## src/rtl/uart_pkg.sv

```systemverilog
// Shared UART definitions for the transmitter and the matching receiver.
//
// Contents:
//   D           clock cycles per bit, round(27 MHz / 115 200) = 234
//   L           width of the bit-period counter (2^L > D-1)
//   FRAME_BITS  bits per frame: 10 for 8N1, 11 for 8E1
//   uart_state_e  line-protocol state shared by both ends
//
// Configuration macro: TX_PARITY_EN selects the 8E1 frame (even parity bit
// between the data bits and the stop bit). Undefined gives 8N1.

package uart_pkg;

  localparam int unsigned D = 234;
  localparam int unsigned L = 8;

`ifdef TX_PARITY_EN
  localparam int unsigned FRAME_BITS = 11;
`else
  localparam int unsigned FRAME_BITS = 10;
`endif

  typedef enum logic [2:0] {
    StIdle,
    StStart,
    StData,
    StParity,
    StStop
  } uart_state_e;

endpackage

```

## src/rtl/uart_bit_timer.sv

```systemverilog
// Bit-period timer: a free-running modulo-Div counter used to pace each bit
// on the serial line. Shared with the receiver.
//
// Ports:
//   clk     system clock
//   rst     synchronous active-high reset, counter to 0
//   clear   synchronous restart from 0 (takes priority over enable)
//   enable  advance the counter this cycle
//   tick    high while the counter sits at Div-1, i.e. the last cycle of a bit

module uart_bit_timer
  import uart_pkg::*;
#(
  parameter int unsigned Div   = D,
  parameter int unsigned Width = L
) (
  input  logic clk,
  input  logic rst,
  input  logic clear,
  input  logic enable,
  output logic tick
);

  localparam logic [Width-1:0] Last = Width'(Div - 1);

  logic [Width-1:0] count_q, count_d;

  assign tick = (count_q == Last);

  always_comb begin
    count_d = count_q;
    if (clear) begin
      count_d = '0;
    end else if (enable) begin
      count_d = tick ? '0 : count_q + Width'(1);
    end
  end

  always_ff @(posedge clk) begin
    if (rst) begin
      count_q <= '0;
    end else begin
      count_q <= count_d;
    end
  end

endmodule

```

## src/rtl/transmit.sv

```systemverilog
// UART transmitter: sends one byte per frame, LSB first, at 115 200 bit/s
// from a 27 MHz clock. Frame is start(0), 8 data bits, [even parity], stop(1).
// Bytes are taken over a ready/valid handshake so a FIFO can stream frames
// back to back with a single idle cycle between them.
//
// Ports:
//   i_clk    system clock, 27 MHz
//   i_rst    synchronous active-high reset; aborts any frame in flight
//   i_data   byte to send, sampled only on the accept cycle
//   i_valid  host offers i_data
//   o_ready  transmitter idle and able to accept (decoded from state)
//   o_tx     serial line, idles high (registered)
//   o_busy   frame in progress, always !o_ready
//   o_done   one-cycle pulse on the cycle the stop bit has completed
//
// Configuration macro: TX_PARITY_EN inserts an even-parity bit before the
// stop bit (8E1, 11 bit periods per frame). Undefined gives 8N1.

module transmit
  import uart_pkg::*;
(
  input  logic       i_clk,
  input  logic       i_rst,
  input  logic [7:0] i_data,
  input  logic       i_valid,
  output logic       o_ready,
  output logic       o_tx,
  output logic       o_busy,
  output logic       o_done
);

  uart_state_e state_q, state_d;
  logic [7:0]  shift_q, shift_d;
  logic [2:0]  cnt_q,   cnt_d;
  logic        tx_q,    tx_d;
  logic        done_q,  done_d;
  logic        accept;
  logic        tick;

`ifdef TX_PARITY_EN
  logic parity_q, parity_d;
`endif

  assign accept = i_valid && (state_q == StIdle);

  uart_bit_timer #(
    .Div   (D),
    .Width (L)
  ) u_bit_timer (
    .clk    (i_clk),
    .rst    (i_rst),
    .clear  (accept),
    .enable (state_q != StIdle),
    .tick   (tick)
  );

  // Next-state logic: the timer tick marks the last cycle of every bit.
  always_comb begin
    state_d = state_q;
    shift_d = shift_q;
    cnt_d   = cnt_q;
    done_d  = 1'b0;
`ifdef TX_PARITY_EN
    parity_d = parity_q;
`endif

    unique case (state_q)
      StIdle: begin
        if (i_valid) begin
          shift_d = i_data;
          cnt_d   = '0;
          state_d = StStart;
`ifdef TX_PARITY_EN
          parity_d = ^i_data;
`endif
        end
      end
      StStart: begin
        if (tick) begin
          state_d = StData;
        end
      end
      StData: begin
        if (tick) begin
          shift_d = {1'b0, shift_q[7:1]};
          if (cnt_q == 3'd7) begin
            cnt_d = '0;
`ifdef TX_PARITY_EN
            state_d = StParity;
`else
            state_d = StStop;
`endif
          end else begin
            cnt_d = cnt_q + 3'd1;
          end
        end
      end
      StParity: begin
`ifdef TX_PARITY_EN
        if (tick) begin
          state_d = StStop;
        end
`else
        // Unreachable without parity; recover to idle.
        state_d = StIdle;
`endif
      end
      StStop: begin
        if (tick) begin
          state_d = StIdle;
          done_d  = 1'b1;
        end
      end
      default: begin
        state_d = StIdle;
      end
    endcase
  end

  // Line level is computed from the next state so o_tx changes on the same
  // edge as the state register, e.g. it falls on the edge after the accept.
  always_comb begin
    tx_d = 1'b1;
    case (state_d)
      StStart:  tx_d = 1'b0;
      StData:   tx_d = shift_d[0];
`ifdef TX_PARITY_EN
      StParity: tx_d = parity_d;
`endif
      default:  tx_d = 1'b1;
    endcase
  end

  always_ff @(posedge i_clk) begin
    if (i_rst) begin
      state_q <= StIdle;
      shift_q <= '0;
      cnt_q   <= '0;
      tx_q    <= 1'b1;
      done_q  <= 1'b0;
`ifdef TX_PARITY_EN
      parity_q <= 1'b0;
`endif
    end else begin
      state_q <= state_d;
      shift_q <= shift_d;
      cnt_q   <= cnt_d;
      tx_q    <= tx_d;
      done_q  <= done_d;
`ifdef TX_PARITY_EN
      parity_q <= parity_d;
`endif
    end
  end

  assign o_ready = (state_q == StIdle);
  assign o_busy  = ~o_ready;
  assign o_tx    = tx_q;
  assign o_done  = done_q;

endmodule

```

## config.mk

```make
export PLATFORM = asap7
export DESIGN_NAME = transmit
export DESIGN_NICKNAME = d
export VERILOG_FILES = /design/src/rtl/uart_pkg.sv /design/src/rtl/uart_bit_timer.sv /design/src/rtl/transmit.sv
export SDC_FILE = /design/constraint.sdc
export NUM_CORES = 1
export LEC_CHECK = 0
export ABC_AREA = 1
export BUFFER_PORTS_ARGS = -buffer_cell BUFx2_ASAP7_75t_R
export CORE_UTILIZATION = 54
export CORNER = BC
export DETAILED_ROUTE_END_ITERATION = 10
export PLACE_DENSITY = 0.78
export SLEW_MARGIN = 20
export SYNTH_ARGS = -nofsm -noshare
export SYNTH_HDL_FRONTEND = slang
export SYNTH_SLANG_ARGS = --single-unit
export TNS_END_PERCENT = 5
```

## constraint.sdc

```tcl
# times in ps, capacitances in fF
create_clock -name i_clk -period 440 [get_ports i_clk]
set_input_delay 66 -clock i_clk [delete_from_list [all_inputs] [get_ports i_clk]]
set_output_delay 66 -clock i_clk [all_outputs]
set_load 1 [all_outputs]
```

Word level (Yosys, flattened, before mapping)
Cells that the tools add are included.
- register bits after elaboration: 24
- add/sub/neg operators: 2
- eq/ne operators: 9
- muxes and demuxes: 16
- bitwise logic cells: 2
- reduce and logical (&&, ||, !) cells: 7
- operator list (cell ; number):
    3-bit two-way mux ; 8
    8-bit two-way mux ; 3
    8-bit one-hot mux with 2 select lines ; 1
    3-bit one-hot mux with 4 select lines ; 1
    8-bit by 1-bit adder with 8-bit output, second input constant ; 1
    8-bit equality test, second input constant ; 1
    3-bit by 1-bit equality test with 1-bit output, second input constant ; 2
    3-bit by 2-bit equality test with 1-bit output, second input constant ; 2
    3-bit equality test, second input constant ; 2
    3-bit one-hot mux with 2 select lines ; 1
    2-bit OR reduction ; 2
    3-bit by 1-bit adder with 3-bit output, second input constant ; 1
    3-bit zero test ; 1
    3-bit AND reduction ; 1
    3-bit nonzero test ; 1
    2-bit by 1-bit inequality test with 1-bit output, second input constant ; 1
    2-bit inequality test, second input constant ; 1
    1-bit NOT ; 2
    1-bit one-hot mux with 2 select lines ; 1
    2-bit nonzero test ; 1
    1-bit logical AND ; 1
    1-bit two-way mux ; 1

Depth between registers and ports, before layout
Gate-level depths: netlist of run 1.
- word-level depth: 6
- depth in mapped cells: 8
- mapped depth without buffers: 8

Cells and area by module
Synthesis of run 1 repeated with hierarchy kept, for this count alone.
- cell total of the unflattened synthesis: 166
- area, all modules: 21.345 um2
- by module, submodules not included (module ; instances ; cells each ; area an instance (um2)):
    transmit ; 1 ; 108 ; 13.793
    uart_bit_timer ; 1 ; 58 ; 7.552

Least setup slack after synthesis of run 1
Ideal clock, no wire load.
- path type: register to register
- start point: register state_q[1]
- end point: register cnt_q[1]
- setup time: 15.2 ps
- data arrival time: 166.3 ps
- data required time: 424.8 ps
- slack: 258.6 ps
- cell stages (with the launch flop): 9
- buffers on the path: 1
- cells stage by stage: DFFHQNx1 -> NAND2x2 -> NOR2x2 -> NAND2x2 -> INVx4 -> AOI21x1 -> BUFx6f -> OAI21x1 -> NOR2x2
- longest elaborated chain between the ends: 3
- RTL lines (item ; RTL line ; RTL):
    start, declared ; transmit.sv:32 ; uart_state_e state_q, state_d;
    start signal, assigned ; transmit.sv:136 ; state_q <= StIdle;
    start signal, assigned ; transmit.sv:145 ; state_q <= state_d;
    3-bit zero test (*) ; -- ;
    named net o_ready ; transmit.sv:26 ; output logic o_ready,
    2-bit inequality test (no source line) / 2-bit nonzero test (equally long branches) ; -- ;
    3-bit AND reduction (no source line) ; -- ;
    end signal, assigned ; transmit.sv:147 ; cnt_q <= cnt_d;
    end, declared ; transmit.sv:34 ; logic [2:0] cnt_q, cnt_d;
Mark *: on every way through the listed nets, which the timed path passes. The rest lies on a longest branch.
A chain may end at the register's enable or synchronous reset.

Worst setup path after layout of run 1
- start point: register state_q[1]
- end point: output o_busy
- longest elaborated chain between the ends: 2
- RTL lines (item ; RTL line ; RTL):
    3-bit zero test ; transmit.sv:156 ; assign o_ready = (state_q == StIdle);
    1-bit NOT ; transmit.sv:157 ; assign o_busy = ~o_ready;
    end, declared ; transmit.sv:28 ; output logic o_busy,
Every way passes these cells.

==> metrics.yaml, run 1 <==
run_status:
  outcome: "completed"
clock_network:
  clock_path_buffers: 2
  ctsResizeCount: 0
  clock-root-buffer: "BUFx2"
  clk_latency_ps: 37
  postCtsHoldBufs: 0
  cts_buffers: 3
  clk_transition_reported_paths_ps: 31
  h-tree-depth: 1
  cts.sinks: 24
  cts_tree: "built"
  cts_setup_buffers: 0
pwr:
  switchingPower_mw: 0.0430
  ir_drop_mv: 1.71
  share_seq_of_total_power_pct: 59.1
  power.internal_mw: 0.104
  sw_frac_of_total_pct: 29.2
  power-per-cell-area_nw_per_um2: 6630
  power.share.clock_pct: 25.1
  p_leak_nw: 12.8
  combinationalPowerShare_pct: 15.8
  p_total_mw: 0.147
yosys:
  synth-seq-cells: 24
  synth_nets: 182
  synth_cell_types: 25
  syn_avg_cell_area_um2: 0.117
  ys_seq_area_share_pct: 35.1
  synth.largest_area_cell: "DFFHQNx1"
  synth.area.top_cells: "DFFHQNx1 35%, NAND2x1 16%, AOI21x1 8.8%, NOR2x1 8.3%, INVx1 6.1%"
  netlist_instances: 171
  async_reset_ff_share_pct: 0
  synth-main-ff-cell: "DFFHQNx1"
  synth_area_um2: 20.0
  synth_warnings: 1
  synth_top_area_share_pct: 35.1
setup_path:
  required_ps: 374
  slowest_delay_ps: 52
  crit_chain: "NAND2x2 > NOR2x2 > INVx2 > BUFx2"
  r2r_start: "state_q[1]"
  startpoint_type: "register"
  crit_type: "reg2out"
  path_max_fanout: 6
  startpoint: "state_q[1]"
  arrival_ps: 165
  cp-end-kind: "output pin"
  cp_slowest_cell: "DFFHQNx1"
global_route:
  gr-usage-all-layers_pct: 6.06
  grt_pass1_vias: 1277
  grt_max_degree: 15
  grt_overflow: 0
  grt_pass1_wl_um: 517
drt:
  vias: 1294
  wirelength_m2_um: 126
  ant_nets: 0
  dr_wl_m4_um: 18
  first_iter_violations: 24
  dr.pass1.iters: 2
  finalWirelength_um: 298
  wire_per_inst_um: 1.30
  avgViaCountPerCell: 5.65
  wl_m3_um: 144
  drc: 0
cells_and_area:
  drive_gt1_share_pct: 21.1
  antenna_cells: 0
  final_core_util_pct: 61.8
  area_growth_pct: 11.2
  fillerInstances: 197
  final_cell_mix: "36 x NAND2x1, 28 x INVx1, 24 x DFFHQNx1"
  layoutNonFillerInstCount: 229
  final_nets: 197
  layout_commonest_cell: "NAND2x1"
floorplanning:
  start_util_pct: 55.6
  die_h_um: 8.08
  die_w_um: 8.08
  dieArea_um2: 65.3
  coreArea_um2: 35.9
  num_rows: 22
  io_pins: 15
placed_design:
  place.gp.congestion: 0.477
  io_buffers: 14
  dp_hpwl_um: 243
  post-place-cells: 225
timing:
  drv_slew: 0
  final.min_clock_period_ps: 231
  grt_setup_unrepaired: "false"
  setup-violations-final: 0
  finalClockSkew_ps: 3.41
  clock.fmax_ghz: 4.33
  fin_tns_setup_ps: 0
  hold_viol_final: 0
  worst_slew_pin_slew_ps: 89.3
  fin_crit_sh_pct: 52.5
  slew_headroom_pct: 72.1
min_path:
  min_from: "i_data[3]"
  hp-class: "in2reg"
job:
  max_cap_viol_count: 0
## sequential cells by signal, indices dropped and copies added (netlist names)
| register | count |
|---|---|
| shift_q | 8 |
| u_bit_timer.count_q | 8 |
| cnt_q | 3 |
| state_q | 3 |
| o_done | 1 |
| o_tx | 1 |
## worst max-delay path: cells and delay by family (launching register included)
family,cells,cell delay [ps]
flip-flops,1,52
AND/OR/NAND/NOR,2,37
buffers and inverters,2,36
## cell usage after synthesis, drive strengths merged, types with 2 or more instances
cell and count:
AO21 2, NOR2 21, AND2 5, DFFHQN 24, NAND2 38, OAI21 7, OA21 7, BUF 4
AOI21 15, INV 31, AND3 9
## power groups by stage
stage	combinational, mW	clock [mW]	sequential (mW)
after floorplan	0.0193	0	0.0900
after global placement	0.0231	0	0.0901
after global routing	0.0244	0.0399	0.0872
after CTS	0.0234	0.0374	0.0870
final	0.0232	0.0370	0.0869
after detailed placement	0.0233	0	0.0902
## path summary, 6_finish.rpt
kind | to | depth (start not counted) | slack, ps
min | shift_q[3] | 3 | 43
max | o_busy | 4 | 209
max reg2reg | cnt_q[1] | 7 | 229
min reg2reg | o_tx | 3 | 46
## cells by family (layout without fill, tap and decap cells)
group / after synthesis / count (layout) / synth area share (%)
AOI/OAI and AO/OA: 34 / 34 / 19.6
buffers and inverters: 35 / 49 / 9.20
DFF: 24 / 24 / 35.1
and+or+nand+nor: 78 / 78 / 36.1
## area by class of cell
class | count | area [µm²] | area share, %
Clock inverter | 1 | 0.0729 | 0.329
Clock buffer | 3 | 0.219 | 0.986
Timing Repair Buffer | 14 | 1.02 | 4.60
Tap cell | 44 | 1.28 | 5.78
Inverter | 31 | 1.47 | 6.64
Sequential cell | 24 | 7.00 | 31.5
Multi-Input combinational cell | 112 | 11.1 | 50.1
## layer usage
metal	global-route usage [%]	up-vias	part of all wire, %
M1	-	557	-
M7	0	-	0
M3	11.6	43	48
M4	2.14	10	6.0
M5	2.12	0	3.0
M6	0	0	0
M2	13.8	684	42
## metrics by stage
stage | setup slack (ps) | area (µm²) | hold slack (ps)
finish | 209 | 22.2 | 42.5
global placement | 230 | 21.9 | 46.8
CTS | 210 | 22.2 | 42.1
global route | 204 | 22.2 | 41.5
detailed placement | 227 | 21.9 | 47.4
floorplan | 259 | 20.0 | 45.2
(Power assumes the default switching activity.)
==> inputs of run 2 (changes only) <==
==> constraint.sdc (replaced) <==
# times in ps, capacitances in fF
create_clock -name i_clk -period 230 [get_ports i_clk]
set_input_delay 34.5 -clock i_clk [delete_from_list [all_inputs] [get_ports i_clk]]
set_output_delay 34.5 -clock i_clk [all_outputs]
set_load 1 [all_outputs]
==> metrics.yaml, run 2 (same netlist as run 1, synthesis figures left out) <==
cells_and_area:
  antenna_cells: 0
  layout_commonest_cell: "NAND2x1"
  reg_top3: "shift_q: 8 flops, u_bit_timer.count_q: 8 flops"
  final_cell_mix: "36 x NAND2x1, 28 x INVx1, 24 x DFFHQNx1"
  drive_gt1_share_pct: 21.5
  stdcell_area_um2: 22.3
  area_growth_pct: 11.7
  final_nets: 199
floorplanning:
  coreArea_um2: 35.9
  die_w_um: 8.08
  die_h_um: 8.08
  num_rows: 22
  io_pins: 15
  dieArea_um2: 65.3
  start_util_pct: 55.6
job:
  max_cap_viol_count: 0
clock_network:
  clk_transition_reported_paths_ps: 29
  clock_path_buffers: 2
  h-tree-depth: 1
  cts_setup_buffers: 0
  clock-root-buffer: "BUFx2"
  postCtsHoldBufs: 0
  cts.sinks: 24
  ctsResizeCount: 0
  cts_tree: "built"
  cts_buffers: 3
  clk_latency_ps: 36
timing:
  drv_slew: 0
  worst_slew_pin_slew_ps: 47.5
  setup-violations-final: 0
  finalClockSkew_ps: 3.31
  grt_setup_unrepaired: "false"
  hold_viol_final: 0
  fin_tns_setup_ps: 0
  final.min_clock_period_ps: 201
  slew_headroom_pct: 85.1
  clock.fmax_ghz: 4.98
  fin_crit_sh_pct: 87.4
min_path:
  hp-class: "in2reg"
  hold_depth: 3
setup_path:
  slowest_delay_ps: 52
  cp-end-kind: "register"
  startpoint_type: "register"
  critical-path-top-delay-family: "simple AND/OR/NAND/NOR gates"
  reg2reg_depth: 8
  crit_type: "reg2reg"
  path_max_fanout: 9
  required_ps: 256
  crit_chain: "NAND2x2 > NOR2x2 > NAND2x2 > INVx4 > AOI21x1 > BUFx3 > NAND2x1 > AOI21x1"
  cp_num_cells: 8
  arrival_ps: 227
  path_buf_inv: 2
  cp_slowest_cell: "DFFHQNx1"
drt:
  finalWirelength_um: 303
  dr.pass1.iters: 2
  drc: 0
  vias: 1320
  first_iter_violations: 14
  avgViaCountPerCell: 5.74
  ant_nets: 0
  wire_per_inst_um: 1.32
pwr:
  share_seq_of_total_power_pct: 60.2
  p_total_mw: 0.276
  combinationalPowerShare_pct: 16.5
  power.share.clock_pct: 23.2
  power-per-cell-area_nw_per_um2: 12400
  power.internal_mw: 0.198
  p_leak_nw: 12.9
  ir_drop_mv: 3.70
  switchingPower_mw: 0.0786
  sw_frac_of_total_pct: 28.4
run_status:
  outcome: "completed"
global_route:
  grt_overflow: 0
  grt_max_degree: 13
  grt_pass1_vias: 1312
  gr-usage-all-layers_pct: 6.20
  grt_pass1_wl_um: 526
placed_design:
  io_buffers: 14
  dpl_cell_area_um2: 22.1
  place.gp.congestion: 0.491
  dp_hpwl_um: 249
==> run 2: changes by cell type in the layout (fill, tap and decap cells not counted), sizes merged <==
cell | before | now
INV | 32 | 31
BUF | 17 | 19
==> run 2: per-stage QoR <==
stage                     setup slack, ps  hold slack (ps)  cells  util, %
after global routing                 21.8             11.2    230     62.1
after detailed placement             33.9             47.6    227     61.4
after global placement               37.4             46.6    227     61.4
final                                29.0             11.5    230     62.1
after floorplan                      48.6             38.5    171        -
after CTS                            30.0             11.4    230     62.1
==> run 2: worst register-to-register path: cells and delay by family (launching register included) <==
| family | cells | stage delay, ps |
|---|---|---|
| AOI/OAI and AO/OA | 2 | 31 |
| and+or+nand+nor | 4 | 68 |
| buffers and inverters | 2 | 41 |
| DFF | 1 | 52 |
==> run 2: metal layers <==
metal	routed length [µm]	GRT usage, %
M5	9	2.31
M7	0	0
M4	23	1.95
M2	120	13.0
M3	151	12.9
M6	0	0
==> run 2: final timing paths <==
| kind | startpoint | endpoint | slack, ps |
|---|---|---|---|
| worst min-delay path | i_data[3] | shift_q[3] | 11 |
| worst max-delay path | state_q[1] | shift_q[7] | 29 |
| worst max register to register | state_q[1] | shift_q[7] | 29 |
| worst min register to register | cnt_q[1] | cnt_q[1] | 49 |
==> run 2: area by class of cell <==
type / count / area (µm²)
clock buffer: 3 / 0.219
fill: 206 / 13.6
inverter: 31 / 1.47
multi-input combinational: 112 / 11.1
sequential: 24 / 7.00
tap: 44 / 1.28
timing repair buffer: 16 / 1.20
==> run 2: power by group through the flow <==
| stage | clock network [mW] | logic (mW) | registers, mW |
|---|---|---|---|
| finish | 0.0642 | 0.0457 | 0.166 |
| CTS | 0.0654 | 0.0459 | 0.166 |
| detailed placement | 0 | 0.0457 | 0.173 |
| floorplan | 0 | 0.0370 | 0.172 |
| global placement | 0 | 0.0455 | 0.172 |
| global route | 0.0693 | 0.0479 | 0.167 |
